### src/rtl/mssd_controller.sv
// -----------------------------------------------------------------------------
// mssd_controller
//   Sequencing FSM for the multi-port serial-to-demux datapath.
//   The controller waits for a start bit (SerIn low) and then steps through:
//     PORT  : shifts and counts the port-number field
//     NUM   : shifts and counts the data-length field
//     LOAD  : loads the transfer counter
//     TRANS : routes payload bits until the transfer counter reports zero
//     DONE  : pulses done
//   The datapath counter carries (Co1, Co2) are compared with the controller's
//   own bit counter. If they disagree, the FSM enters ERR and pulses err.
//
// Ports
//   clk     : system clock
//   rst     : synchronous active-high reset, honoured on every clk edge
//   clk_en  : bit-rate enable; state advances only on enabled edges
//   SerIn   : serial line, idle high
//   Co1     : port-number counter carry from the datapath
//   Co2     : data-length counter carry from the datapath
//   CoD     : transfer counter zero flag from the datapath
//   Sh_en   : port-number shift enable
//   cnt1    : port-number counter enable
//   Sh_enD  : data-length shift enable
//   cnt2    : data-length counter enable
//   LdcntD  : transfer counter load
//   cntD    : transfer counter decrement (TRANS and CoD=0)
//   xfer    : current SerIn bit is a payload bit (TRANS and CoD=0)
//   busy    : FSM is not idle
//   done    : one-enabled-cycle pulse at frame end
//   err     : one-enabled-cycle pulse on a consistency error
// -----------------------------------------------------------------------------
module mssd_controller #(
  parameter int PORT_BITS = 2,
  parameter int NUM_BITS  = 4
) (
  input  logic clk,
  input  logic rst,
  input  logic clk_en,
  input  logic SerIn,
  input  logic Co1,
  input  logic Co2,
  input  logic CoD,
  output logic Sh_en,
  output logic cnt1,
  output logic Sh_enD,
  output logic cnt2,
  output logic LdcntD,
  output logic cntD,
  output logic xfer,
  output logic busy,
  output logic done,
  output logic err
);

  localparam int MAXB = (PORT_BITS > NUM_BITS) ? PORT_BITS : NUM_BITS;
  localparam int BW   = (MAXB > 1) ? $clog2(MAXB) : 1;
  localparam logic [BW-1:0] PORT_LAST = BW'(PORT_BITS - 1);
  localparam logic [BW-1:0] NUM_LAST  = BW'(NUM_BITS - 1);

  typedef enum logic [2:0] {
    S_IDLE,
    S_PORT,
    S_NUM,
    S_LOAD,
    S_TRANS,
    S_DONE,
    S_ERR
  } state_t;

  state_t        r_state;
  state_t        w_state_next;
  logic [BW-1:0] r_bcnt;
  logic [BW-1:0] w_bcnt_next;

  // Registered Moore outputs. They are loaded together with the state, so
  // each one always matches the state that is currently held.
  logic r_sh_en;
  logic r_sh_end;
  logic r_ldcntd;
  logic r_trans;
  logic r_busy;
  logic r_done;
  logic r_err;

  // Next-state logic. The field checks compare the datapath carry with the
  // internal bit counter. A carry seen too early is an error. A carry that
  // is missing on the last bit is also an error.
  always_comb begin
    w_state_next = r_state;
    w_bcnt_next  = r_bcnt;
    case (r_state)
      S_IDLE: begin
        if (!SerIn) begin
          w_state_next = S_PORT;
          w_bcnt_next  = '0;
        end
      end
      S_PORT: begin
        if (Co1 && (r_bcnt == PORT_LAST)) begin
          w_state_next = S_NUM;
          w_bcnt_next  = '0;
        end else if (Co1 || (r_bcnt == PORT_LAST)) begin
          w_state_next = S_ERR;
          w_bcnt_next  = '0;
        end else begin
          w_bcnt_next = r_bcnt + BW'(1);
        end
      end
      S_NUM: begin
        if (Co2 && (r_bcnt == NUM_LAST)) begin
          w_state_next = S_LOAD;
          w_bcnt_next  = '0;
        end else if (Co2 || (r_bcnt == NUM_LAST)) begin
          w_state_next = S_ERR;
          w_bcnt_next  = '0;
        end else begin
          w_bcnt_next = r_bcnt + BW'(1);
        end
      end
      S_LOAD:  w_state_next = S_TRANS;
      S_TRANS: begin
        if (CoD) w_state_next = S_DONE;
      end
      S_DONE:  w_state_next = S_IDLE;
      S_ERR:   w_state_next = S_IDLE;
      default: begin
        w_state_next = S_IDLE;
        w_bcnt_next  = '0;
      end
    endcase
  end

  always_ff @(posedge clk) begin
    if (rst) begin
      r_state  <= S_IDLE;
      r_bcnt   <= '0;
      r_sh_en  <= 1'b0;
      r_sh_end <= 1'b0;
      r_ldcntd <= 1'b0;
      r_trans  <= 1'b0;
      r_busy   <= 1'b0;
      r_done   <= 1'b0;
      r_err    <= 1'b0;
    end else if (clk_en) begin
      r_state  <= w_state_next;
      r_bcnt   <= w_bcnt_next;
      r_sh_en  <= (w_state_next == S_PORT);
      r_sh_end <= (w_state_next == S_NUM);
      r_ldcntd <= (w_state_next == S_LOAD);
      r_trans  <= (w_state_next == S_TRANS);
      r_busy   <= (w_state_next != S_IDLE);
      r_done   <= (w_state_next == S_DONE);
      r_err    <= (w_state_next == S_ERR);
    end
  end

  assign Sh_en  = r_sh_en;
  assign cnt1   = r_sh_en;
  assign Sh_enD = r_sh_end;
  assign cnt2   = r_sh_end;
  assign LdcntD = r_ldcntd;
  // The decrement is gated by the zero flag. This lets a zero-length
  // transfer leave TRANS without producing any payload bit.
  assign cntD   = r_trans & ~CoD;
  assign xfer   = r_trans & ~CoD;
  assign busy   = r_busy;
  assign done   = r_done;
  assign err    = r_err;

endmodule

### config.mk
export PLATFORM = asap7
export DESIGN_NAME = mssd_controller
export DESIGN_NICKNAME = d
export VERILOG_FILES = /design/src/rtl/mssd_controller.sv
export SDC_FILE = /design/constraint.sdc
export NUM_CORES = 1
export LEC_CHECK = 0
export ABC_AREA = 1
export BUFFER_PORTS_ARGS = -buffer_cell BUFx2_ASAP7_75t_R
export CAP_MARGIN = 30
export CORE_UTILIZATION = 50
export CORNER = TC
export CTS_BUF_LIST = BUFx8_ASAP7_75t_R
export CTS_CLUSTER_DIAMETER = 8
export DETAILED_ROUTE_END_ITERATION = 10
export PLACE_DENSITY = 0.73
export REMOVE_ABC_BUFFERS = 1
export SLEW_MARGIN = 20
export SYNTH_ARGS = -nofsm -noshare
export SYNTH_HDL_FRONTEND = slang
export SYNTH_SLANG_ARGS = --single-unit
### constraint.sdc
# times in ps, capacitances in fF
create_clock -name clk -period 290 [get_ports clk]
set_input_delay 14.5 -clock clk [delete_from_list [all_inputs] [get_ports clk]]
set_output_delay 14.5 -clock clk [all_outputs]
set_load 5 [all_outputs]
**After elaboration in Yosys (flattened, before gate mapping)**

Cells that the tools add are included.

- Flip-flop bits (word level): 12

- Add/sub/neg operators: 1
- Equality and inequality tests: 15
- Mux-type cells: 13
- Bitwise logic cells: 3
- Reduce and logical (&&, ||, !) cells: 8

Operators by type and width:

| kind | count |
|---|---|
| $eq A3 B3 Y1 const B | 6 |
| $mux W3 | 6 |
| $pmux W3 S5 | 1 |
| $eq A3 B2 Y1 const B | 4 |
| $mux W2 | 5 |
| $pmux W2 S4 | 1 |
| $eq A3 B1 Y1 const B | 2 |
| $reduce_or A4 Y1 | 1 |
| $logic_not A3 Y1 | 1 |
| $reduce_and A3 Y1 | 1 |
| $reduce_bool A3 Y1 | 1 |
| $add A2 B1 Y2 const B | 1 |
| $eq A2 B1 Y1 const B | 1 |
| $eq A2 B2 Y1 const B | 1 |
| $logic_and A1 B1 Y1 | 2 |
| $logic_or A1 B1 Y1 | 2 |
| $ne A2 B2 Y1 const B | 1 |
| $not A1 Y1 | 2 |
| $and A1 B1 Y1 | 1 |

**Longest topological paths before layout**

Gate-level depths: netlist of the first run.

- Depth after elaboration: 6
- Gate-level depth with buffers: 9
- Mapped depth without buffers: 8

**Least setup slack after synthesis of the first run**

Ideal clock, no wire load.

- Path type: reg-to-reg
- From: register r_state[2]
- To: register r_sh_end, in the netlist Sh_enD
- Setup time: 21.5 ps
- Arrival: 205.8 ps
- Required time: 268.5 ps
- Setup slack: 62.7 ps
- Stages on the path, launching flop included: 9
- Clock period less this slack: 227.3 ps
- Path through: DFFHQNx1 INVx3 NOR3x2 INVx2 NAND2x2 NAND2x2 NOR2x2 NAND2x1 AOI21x1

- Cells in the longest elaborated chain, start to end: 4

Ends and longest elaborated chain:

| what | line | source |
|---|---|---|
| start, declared | 70 | `state_t r_state;` |
| start signal, assigned | 145 | `r_state <= w_state_next;` |
| $mux W3 (on tied branches) | 113, 102 |  |
| $mux W3 (on tied branches) | 110, 99 |  |
| $pmux W3 S5 (*) | 91 | `case (r_state)` |
| $eq A3 B2 Y1 (*) | 148 | `r_sh_end <= (w_state_next == S_NUM);` |
| end signal, assigned | 148 |  |
| end, declared | 78 | `logic r_sh_end;` |

Every way passes the cells marked *; elsewhere a longest branch is shown, timed or not.
A chain may end at the register's enable or synchronous reset.

**Final worst setup path of the first run**

- From: register r_state[1]
- To: register r_sh_end, in the netlist Sh_enD

Same word-level chain as after synthesis.

==> results of run 1 <==
## registers in the layout (all words and copies together), names as in the netlist
signal,flops
LdcntD,1
r_state,3
busy,1
done,1
Sh_enD,1
err,1
r_trans,1
Sh_en,1
r_bcnt,2
## cells in the mapped netlist, drive strengths merged
cell,number
OAI21,8
AND2,1
NAND2,19
OA21,4
BUF,9
AO21,3
OR3,1
AOI21,13
DFFHQN,12
NOR2,13
INV,21
AND3,3
NAND3,5
NOR3,3
OA211,1
AOI211,1
## how the worst min path moves through the flow
stage,startpoint,to,slack (ps),depth (start not counted)
3_3_place_gp,rst,Sh_enD$_SDFFE_PP0P_,46,2
4_1_cts,rst,Sh_enD$_SDFFE_PP0P_,0.6,2
5_1_grt,rst,Sh_enD$_SDFFE_PP0P_,0.9,2
6_report,rst,Sh_enD$_SDFFE_PP0P_,0.05,2
2_1_floorplan,rst,Sh_enD$_SDFFE_PP0P_,9,1
3_5_place_dp,rst,r_state[0]$_SDFFE_PP0P_,46,2
## cells in the final DEF, fill, tap and decap left out
cell type / count
BUFx2: 16
AND2x2: 1
INVx3: 2
INVx1: 13
NOR3x1: 2
INVx4: 1
DFFHQNx1: 12
OR3x1: 1
NAND2x1: 15
AND3x1: 3
BUFx3: 2
NAND2x2: 4
NOR3x2: 1
AO21x1: 3
OAI21x1: 8
BUFx8: 3
AOI211x1: 1
NAND3x2: 1
OA21x2: 4
NOR2x2: 2
NOR2x1: 11
INVx2: 5
OA211x2: 1
NAND3x1: 4
AOI21x1: 13
## critical path, cell delays in order, from the launching register on
cell and delay [ps]:
DFFHQNx1 79, NAND2x1 41, NOR2x1 31, AOI21x1 21, NAND2x1 19, NOR2x2 12
NAND2x1 10, AOI21x1 12
## routing by layer
layer / up-vias / share of wire (%) / global-route usage, %
M1: 387 / - / -
M2: 463 / 38 / 12.0
M3: 36 / 48 / 11.2
M4: 13 / 9.7 / 3.33
M5: 0 / 3.7 / 1.83
M6: 0 / 0 / 0
M7: - / 0 / 0
## final cells by class
cell class	instances	share of cell area [%]
tap	38	6.88
multi-input combinational	75	53.0
inverter	21	6.79
sequential	12	21.7
timing repair buffer	18	8.33
clock buffer	3	3.26
## cell families after synthesis
logic type,share of synthesized area (%)
simple gates,36.7
flops,25.0
compound gates,24.4
buf+inv,13.9
## power groups by stage
stage               combinational (mW)  clock [mW]  sequential (mW)
floorplan                       0.0311           0           0.0583
global placement                0.0400           0           0.0585
detailed placement              0.0402           0           0.0586
CTS                             0.0404      0.0519           0.0574
global route                    0.0421      0.0535           0.0575
finish                          0.0400      0.0511           0.0573
## per-stage QoR
step                worst slack, ps  instance area, sq um  utilization [%]  hold slack [ps]  std cells
floorplan                      57.4                  13.1                -             9.21        108
global placement               48.7                  15.6             58.0             46.5        164
detailed placement             46.1                  15.6             58.0             46.2        164
CTS                            50.6                  16.1             60.0            0.580        167
global route                   41.6                  16.1             60.0            0.948        167
finish                         49.3                  16.1             60.0           0.0507        167
==> reports/qor.csv, run 1 <==
stage,metric,value,unit
power_and_ir_drop,p_comb_share,27.0,%
logic_synthesis,syn_area_per_cell,0.120,sq um
drt,firstDrtPassIters,2,
sta,finalCritPeriodShare,83.0,%
logic_synthesis,yosysTopAreaCell,DFFHQNx1,
die,row_count,19,
power_and_ir_drop,power_frac_clock,34.4,%
drt,wl_per_cell,1.29,um
sta,setup_viol,0,
power_and_ir_drop,power_frac_seq,38.6,%
drt,first_iter_violations,15,
clock_network,htreeDepth,1,
grt,grt_remaining_overflow,0,
worst_setup_path,rr_endpoint,Sh_enD$_SDFFE_PP0P_,
sta,drv_slew,0,
sta,fin_setup_tns,0,ps
worst_setup_path,rr_startpoint,r_state[1]$_SDFFE_PP0P_,
drt,m2Wirelength,82,um
die,core-area,26.9,sq um
die,start_util,52.0,%
clock_network,cts-resized-gates,0,
power_and_ir_drop,switching_share,31.2,%
cells_and_area,drive_gt1_share,33.3,%
logic_synthesis,synthCells,117,
drt,wl,216,um
outcome,outcome,completed,
worst_setup_path,critPathMaxFanout,5,
cells_and_area,fillers,155,
run,max_cap_violations,0,
logic_synthesis,ys_seq_area_share,25.0,%
clock_network,clkTransAtPathRegs,12,ps
sta,clock.fmax,4.16,GHz
clock_network,postCtsSetupBuffers,0,
power_and_ir_drop,finalPower,149,uW
cells_and_area,fin_nets,138,
worst_setup_path,worst_r2r_path_depth,7,
sta,rsz0062_at_grt,no,
clock_network,cts_sinks,12,
drt,wl_m3,103,um
die,die_h,7.29,um
cells_and_area,syn_to_final_growth,15.2,%
grt,grt_max_degree,14,
place,gp_routability_congestion,0.477,
worst_setup_path,critPathRequiredTime,319,ps
sta,fin_skew,0.981,ps
grt,grt_use_total,5.78,%
worst_setup_path,arrival,270,ps
sta,worst_pin_slew,83.2,ps
clock_network,cts_hold_buf,0,
power_and_ir_drop,p_leak,13.6,nW
power_and_ir_drop,power_density,9220,nW/um^2
logic_synthesis,synth.cell_area,14.0,sq um
place,port_buffers,16,
clock_network,cts_buffers,3,
clock_network,clock_path_buffers,2,
drt,drc,0,
die,die_w,7.29,um
grt,grt_pass1_vias,940,
worst_setup_path,endpoint_kind,flop,
clock_network,clock_latency,42,ps
drt,vias,899,
worst_setup_path,path_class,reg -> reg,
worst_setup_path,r2r_slack,49,ps
die,io_pins,17,
worst_setup_path,startpoint,r_state[1]$_SDFFE_PP0P_,
sta,finalHoldViolations,0,
worst_setup_path,start_kind,flop,
logic_synthesis,yosysUniqueCellTypes,25,
clock_network,cts_root_buf,BUFx8,
die,die_area,53.1,sq um
drt,ant_nets,0,
power_and_ir_drop,vdd_drop_max,0.00522,V
drt,dr_wl_m4,21,um
sta,finalWorstPathRequiredPeriod,241,ps
grt,grt_pass1_wl,386,um
min_path,holdCritPathClass,in -> reg,
cells_and_area,multi_input_area,8.54,sq um
place,dp_hpwl,181,um
logic_synthesis,ys.warnings.count,1,
drt,viasPerCell,5.38,
power_and_ir_drop,internal_power,102,uW
cells_and_area,register_area,3.50,sq um
worst_setup_path,cp-endpoint,Sh_enD$_SDFFE_PP0P_,
clock_network,cts_tree,done,
logic_synthesis,synth_area_leaders,"DFFHQNx1, AOI21x1, NAND2x1",
logic_synthesis,synth.ff_latch_count,12,
cells_and_area,diodes,0,
sta,slew_headroom,74.0,%
power_and_ir_drop,switching_power,46.4,uW
logic_synthesis,netlist.area_leader.share,25.0,%
No activity file was read; power rests on OpenSTA's default activity.
==> inputs of run 2 (changes only) <==
==> constraint.sdc (replaced) <==
# times in ps, capacitances in fF
create_clock -name clk -period 240 [get_ports clk]
set_input_delay 12 -clock clk [delete_from_list [all_inputs] [get_ports clk]]
set_output_delay 12 -clock clk [all_outputs]
set_load 5 [all_outputs]
==> run 2 against run 1 <==
  * Via count up 2.8%
  * First-iteration DRC count is 67% lower
  * Sequential power increased by 19%
==> reports/qor.csv, run 2 (synthesis results as in run 1) <==
stage,metric,value,unit,change
outcome,outcome,completed,,
power_and_ir_drop,power_frac_seq,37.2,%,-1.4 points
worst_setup_path,critPathBufInv,0,,unchanged
worst_setup_path,endpoint_kind,flop,,
clock_network,clock_path_buffers,2,,unchanged
cells_and_area,diodes,0,,unchanged
clock_network,cts_root_buf,BUFx8,,
sta,fin_ws,15.7,ps,-33.6 ps
cells_and_area,drive_gt1_share,35.8,%,+2.5 points
sta,drv_slew,0,,unchanged
sta,fin_skew,0.971,ps,-0.0101 ps
drt,viasPerCell,5.37,,-0.21%
clock_network,cts_buffers,3,,unchanged
cells_and_area,top_register,r_state,,
clock_network,cts_sinks,12,,unchanged
die,row_count,19,,unchanged
power_and_ir_drop,switching_power,57.7,uW,+24%
drt,m2Wirelength,88,um,+7.3%
cells_and_area,largest_register_ffs,3,,unchanged
place,gp_routability_congestion,0.485,,+1.7%
cells_and_area,final_common_cell,BUFx2,,
drt,vias,924,,+2.8%
die,io_pins,17,,unchanged
clock_network,postCtsSetupBuffers,0,,unchanged
drt,dr_wl_m4,19,um,-9.5%
min_path,holdCritPathClass,in -> reg,,
worst_setup_path,arrival,254,ps,-16 ps
drt,ant_nets,0,,unchanged
sta,clock.fmax,4.46,GHz,+7.3%
worst_setup_path,crit_chain,NAND2x1 -> NOR2x1 -> AOI21x1 -> NAND2x1 -> NOR2x2 -> NAND2x1 -> AOI21x1,,
worst_setup_path,slowest_stage,DFFHQNx1,,
power_and_ir_drop,switching_share,31.5,%,+0.22 points
sta,setup_viol,0,,unchanged
die,die_w,7.29,um,unchanged
cells_and_area,fillers,150,,-3.2%
power_and_ir_drop,power_frac_clock,34.1,%,-0.3 points
sta,worst_pin_slew,61.3,ps,-21.9 ps
die,die_area,53.1,sq um,unchanged
grt,grt_use_total,6.07,%,+0.28 points
clock_network,htreeDepth,1,,unchanged
grt,grt_pass1_vias,936,,-0.43%
sta,fin_setup_tns,0,ps,unchanged
die,start_util,52.0,%,unchanged
die,core-area,26.9,sq um,unchanged
clock_network,cts_hold_buf,1,,+1
worst_setup_path,start_kind,flop,,
worst_setup_path,crit_top_cell,NAND2x1,,
place,dp_hpwl,189,um,+4.5%
sta,finalWorstPathRequiredPeriod,224,ps,-16.4 ps
sta,finalCritPeriodShare,93.5,%,+10 points
power_and_ir_drop,internal_power,126,uW,+23%
power_and_ir_drop,p_comb_share,28.7,%,+1.7 points
clock_network,clock_latency,43,ps,about the same
clock_network,cts-resized-gates,0,,unchanged
sta,rsz0062_at_grt,no,,
drt,first_iter_violations,5,,-10
run,max_cap_violations,0,,unchanged
cells_and_area,fin_nets,143,,+3.6%
drt,wl_per_cell,1.34,um,+3.8%
power_and_ir_drop,vdd_drop_max,0.00647,V,+24%
cells_and_area,reg_top3,"r_state: 3 flops, r_bcnt: 2 flops",,
worst_setup_path,max_stage_delay,70,ps,-10 ps
die,die_h,7.29,um,unchanged
clock_network,clkTransAtPathRegs,12,ps,about the same
drt,wl,231,um,+6.9%
drt,firstDrtPassIters,2,,unchanged
place,place_ws,11.9,ps,-34.2 ps
clock_network,cts_tree,done,,
worst_setup_path,crit_family,simple AND/OR/NAND/NOR gates,,
worst_setup_path,path_class,reg -> reg,,
power_and_ir_drop,power_density,11000,nW/um^2,+20%
place,port_buffers,16,,unchanged
grt,grt_max_degree,14,,unchanged
cells_and_area,syn_to_final_growth,19.1,%,
grt,grt_pass1_wl,401,um,+3.9%
worst_setup_path,critPathMaxFanout,4,,-1
drt,wl_m3,117,um,+14%
grt,grt_remaining_overflow,0,,unchanged
sta,finalHoldViolations,0,,unchanged
worst_setup_path,critPathRequiredTime,270,ps,-50 ps
drt,drc,0,,unchanged
sta,slew_headroom,80.8,%,+6.8 points
power_and_ir_drop,p_leak,14.7,nW,+8.3%
cells_and_area,final_cell_mix,"BUFx2, NAND2x1, INVx1, AOI21x1, DFFHQNx1",,
[run 2: area by class of cell]
class | instances | area [sq um] | area share (%)
Multi-Input combinational cell | 75 | 8.54 | 51.3
Sequential cell | 12 | 3.50 | 21.0
Timing Repair Buffer | 23 | 1.88 | 11.3
Tap cell | 38 | 1.11 | 6.65
Inverter | 21 | 1.09 | 6.57
Clock buffer | 3 | 0.525 | 3.15
[run 2: path summary, 6_finish.rpt]
path	startpoint	end	slack, ps	cells after the start
setup reg to reg	r_state[1]$_SDFFE_PP0P_	Sh_enD$_SDFFE_PP0P_	16	7
hold reg to reg	err$_SDFFE_PP0P_	err$_SDFFE_PP0P_	62	1
hold / removal	rst	Sh_enD$_SDFFE_PP0P_	12	3
setup / recovery	r_state[1]$_SDFFE_PP0P_	Sh_enD$_SDFFE_PP0P_	16	7
[run 2: through the flow]
stage	area, sq um	std cells	total power [mW]	util, %	hold WS (ps)
after floorplan	13.1	108	0.108	-	6.71
after global placement	16.1	168	0.122	59.7	42.8
after detailed placement	16.1	168	0.122	59.7	43.1
after CTS	16.7	172	0.184	62.0	12.5
after global routing	16.7	172	0.189	62.0	14.6
final	16.7	172	0.183	62.0	12.3
[run 2: routing by layer]
layer,GRT usage [%],vias up,share of wire [%]
M3,12.1,37,51
M1,-,397,-
M4,3.01,12,8.2
M2,13.2,478,38
M5,1.33,0,2.2
M7,0,-,0
M6,0,0,0
[run 2: power by group through the flow]
stage / Combinational, mW / Clock (mW) / Sequential [mW]
after floorplan: 0.0376 / 0 / 0.0704
after global placement: 0.0521 / 0 / 0.0697
after detailed placement: 0.0524 / 0 / 0.0698
after CTS: 0.0530 / 0.0628 / 0.0683
after global routing: 0.0551 / 0.0651 / 0.0685
final: 0.0526 / 0.0626 / 0.0682
[run 2: tightest hold or removal path: stages]
cell     delay [ps]
BUFx2            13
BUFx2            29
AOI21x1          12
==> inputs of run 3 (changes only) <==
--- a/config.mk
+++ b/config.mk
@@ -14,7 +14,6 @@
 export CTS_CLUSTER_DIAMETER = 8
 export DETAILED_ROUTE_END_ITERATION = 10
 export PLACE_DENSITY = 0.73
-export REMOVE_ABC_BUFFERS = 1
 export SLEW_MARGIN = 20
 export SYNTH_ARGS = -nofsm -noshare
 export SYNTH_HDL_FRONTEND = slang
==> run 3 against run 2 <==
  * Worst setup slack got worse by 5.7 ps
  * Routed wire length decreased by 7.8%
  * Global-route usage decreased by 0.52 points
  * Clock-buffer cell count increased by 1
  * Via count increased by 4.9%
  * Non-clock buffer count decreased by 1
  * Sequential share of layout area increased by 0.11 points
  * First-iteration DRC count increased to 4.8 times the previous value
  * Clock skew increased by 0.15 ps
==> reports/qor.csv, run 3 (synthesis results as in run 1) <==
stage,metric,value,unit,change
clock_network,cts_sinks,12,,unchanged
worst_setup_path,rr_endpoint,Sh_enD$_SDFFE_PP0P_,,
place,gp_routability_congestion,0.485,,-0.16%
sta,fin_setup_tns,0,ps,unchanged
worst_setup_path,critPathRequiredTime,270,ps,about the same
die,die_w,7.29,um,unchanged
clock_network,cts_root_buf,BUFx8,,
sta,finalWorstPathRequiredPeriod,230,ps,+5.71 ps
min_path,worstHoldStart,clk_en,,
place,place_ws,-0.928,ps,-12.8 ps
die,die_h,7.29,um,unchanged
clock_network,clkTransAtPathRegs,12,ps,about the same
drt,vias,969,,+4.9%
drt,wl_m3,99,um,-15%
worst_setup_path,slowest_stage,DFFHQNx2,,
die,start_util,52.0,%,unchanged
sta,fin_ws,9.98,ps,-5.71 ps
min_path,whs_path_depth,3,,unchanged
min_path,holdCritPathClass,in -> reg,,
power_and_ir_drop,vdd_drop_max,0.00503,V,-22%
clock_network,postCtsSetupBuffers,0,,unchanged
place,dp_hpwl,178,um,-6.1%
cells_and_area,instances_no_fill,172,,unchanged
min_path,min_to,err$_SDFFE_PP0P_,,
power_and_ir_drop,p_leak,14.4,nW,-1.7%
worst_setup_path,path_class,reg -> reg,,
sta,fin_skew,1.12,ps,+0.150 ps
worst_setup_path,endpoint_kind,flop,,
sta,finalHoldViolations,0,,unchanged
sta,fin_hold_ws,11.8,ps,-0.508 ps
clock_network,cts_buffers,3,,unchanged
cells_and_area,final_common_cell,BUFx2,,
cells_and_area,fin_nets,142,,-0.70%
drt,first_iter_violations,24,,+19
sta,finalCritPeriodShare,95.8,%,+2.4 points
sta,setup_viol,0,,unchanged
die,row_count,19,,unchanged
cells_and_area,final_cell_mix,"BUFx2, NAND2x1, INVx1, AOI21x1",,
grt,grt_remaining_overflow,0,,unchanged
run,max_cap_violations,0,,unchanged
clock_network,clock_path_buffers,2,,unchanged
clock_network,cts_tree,done,,
worst_setup_path,arrival,260,ps,+6 ps
cells_and_area,diodes,0,,unchanged
cells_and_area,largest_register_ffs,3,,unchanged
grt,grt_use_total,5.54,%,-0.52 points
grt,grt_pass1_vias,908,,-3.0%
sta,rsz0062_at_grt,no,,
sta,worst_pin_slew,70.1,ps,+8.79 ps
drt,firstDrtPassIters,2,,unchanged
die,die_area,53.1,sq um,unchanged
power_and_ir_drop,finalPower,198,uW,+8.1%
worst_setup_path,r2r_slack,10,ps,-6 ps
place,port_buffers,16,,unchanged
worst_setup_path,rr_startpoint,r_state[1]$_SDFFE_PP0P_,,
drt,wl_per_cell,1.24,um,-7.8%
sta,drv_slew,0,,unchanged
worst_setup_path,critPathMaxFanout,5,,+1
cells_and_area,drive_gt1_share,36.6,%,+0.75 points
worst_setup_path,crit_chain,NAND2x2 -> NOR2x2 -> NAND3x1 -> NAND3x2 -> INVx2 -> NAND2x1 -> AOI21x1,,
drt,viasPerCell,5.63,,+4.9%
drt,dr_wl_m4,13,um,-32%
cells_and_area,top_register,r_state,,
sta,clock.fmax,4.35,GHz,-2.5%
cells_and_area,reg_top3,"r_state: 3 flops, r_bcnt: 2 flops",,
cells_and_area,syn_to_final_growth,19.0,%,about the same
place,place_inst,167,,-0.60%
drt,wl,213,um,-7.8%
sta,slew_headroom,78.1,%,-2.7 points
die,core-area,26.9,sq um,unchanged
grt,grt_max_degree,14,,unchanged
drt,drc,0,,unchanged
worst_setup_path,max_stage_delay,79,ps,+9 ps
power_and_ir_drop,power_density,11900,nW/um^2,+8.2%
worst_setup_path,start_kind,flop,,
drt,ant_nets,0,,unchanged
clock_network,htreeDepth,1,,unchanged
worst_setup_path,worst_r2r_path_depth,7,,unchanged
die,io_pins,17,,unchanged
clock_network,clock_latency,43,ps,about the same
logic_synthesis,synth_nets,124,,
outcome,outcome,completed,,
drt,m2Wirelength,88,um,unchanged
grt,grt_pass1_wl,367,um,-8.5%
run 3: metrics by stage:
step	utilization, %	instance area, sq um
finish	61.9	16.6
global route	61.9	16.6
CTS	61.9	16.6
detailed placement	59.0	15.8
global placement	59.0	15.8
floorplan	-	14.0
run 3: power by group:
| group | leakage [nW] | total (mW) | internal, mW | switching [mW] |
|---|---|---|---|---|
| combinational | 10.8 | 0.0507 | 0.0179 | 0.0328 |
| sequential | 2.73 | 0.0686 | 0.0647 | 0.00391 |
| clock | 0.955 | 0.0791 | 0.0562 | 0.0229 |
run 3: routing by layer:
| metal | global-route usage (%) | up-vias | share of wire, % |
|---|---|---|---|
| M1 | - | 396 | - |
| M7 | 0 | - | 0 |
| M6 | 0 | 0 | 0 |
| M3 | 10.9 | 30 | 46 |
| M5 | 2.33 | 0 | 5.6 |
| M4 | 2.03 | 14 | 6.1 |
| M2 | 11.9 | 529 | 41 |
run 3: cell type report:
| cell class | count | area, sq um |
|---|---|---|
| fillers | 149 | 10.2 |
| multi-input cells | 75 | 8.54 |
| flip-flops and latches | 12 | 3.51 |
| repair buffers | 22 | 1.68 |
| well taps | 38 | 1.11 |
| inverters | 21 | 1.09 |
| clock buffers | 4 | 0.700 |
run 3: worst max-delay path by stage:
stage	startpoint	depth (start not counted)	slack, ps	endpoint
floorplan	r_state[2]$_SDFFE_PP0P_	8	13	Sh_enD$_SDFFE_PP0P_
global placement	r_state[1]$_SDFFE_PP0P_	7	0.6	Sh_enD$_SDFFE_PP0P_
detailed placement	r_state[1]$_SDFFE_PP0P_	7	-0.9	Sh_enD$_SDFFE_PP0P_
CTS	r_state[1]$_SDFFE_PP0P_	7	3	Sh_enD$_SDFFE_PP0P_
global route	r_state[1]$_SDFFE_PP0P_	7	2	Sh_enD$_SDFFE_PP0P_
finish	r_state[1]$_SDFFE_PP0P_	7	10	Sh_enD$_SDFFE_PP0P_
run 3: worst max-delay path: cells and delay by family (launching register included):
| kind | cells | cell delay (ps) |
|---|---|---|
| AND/OR/NAND/NOR | 5 | 113 |
| flip-flops | 1 | 79 |
| AO/OA/AOI/OAI | 1 | 12 |
| buffers and inverters | 1 | 11 |
run 3: timing repair:
item / 4_1_cts / 5_1_grt
hold buffers: 1 / 0
endpoints found under the setup margin: 0 / 3
resized for setup: 0 / 1
hold endpoints to repair: 4 / 0
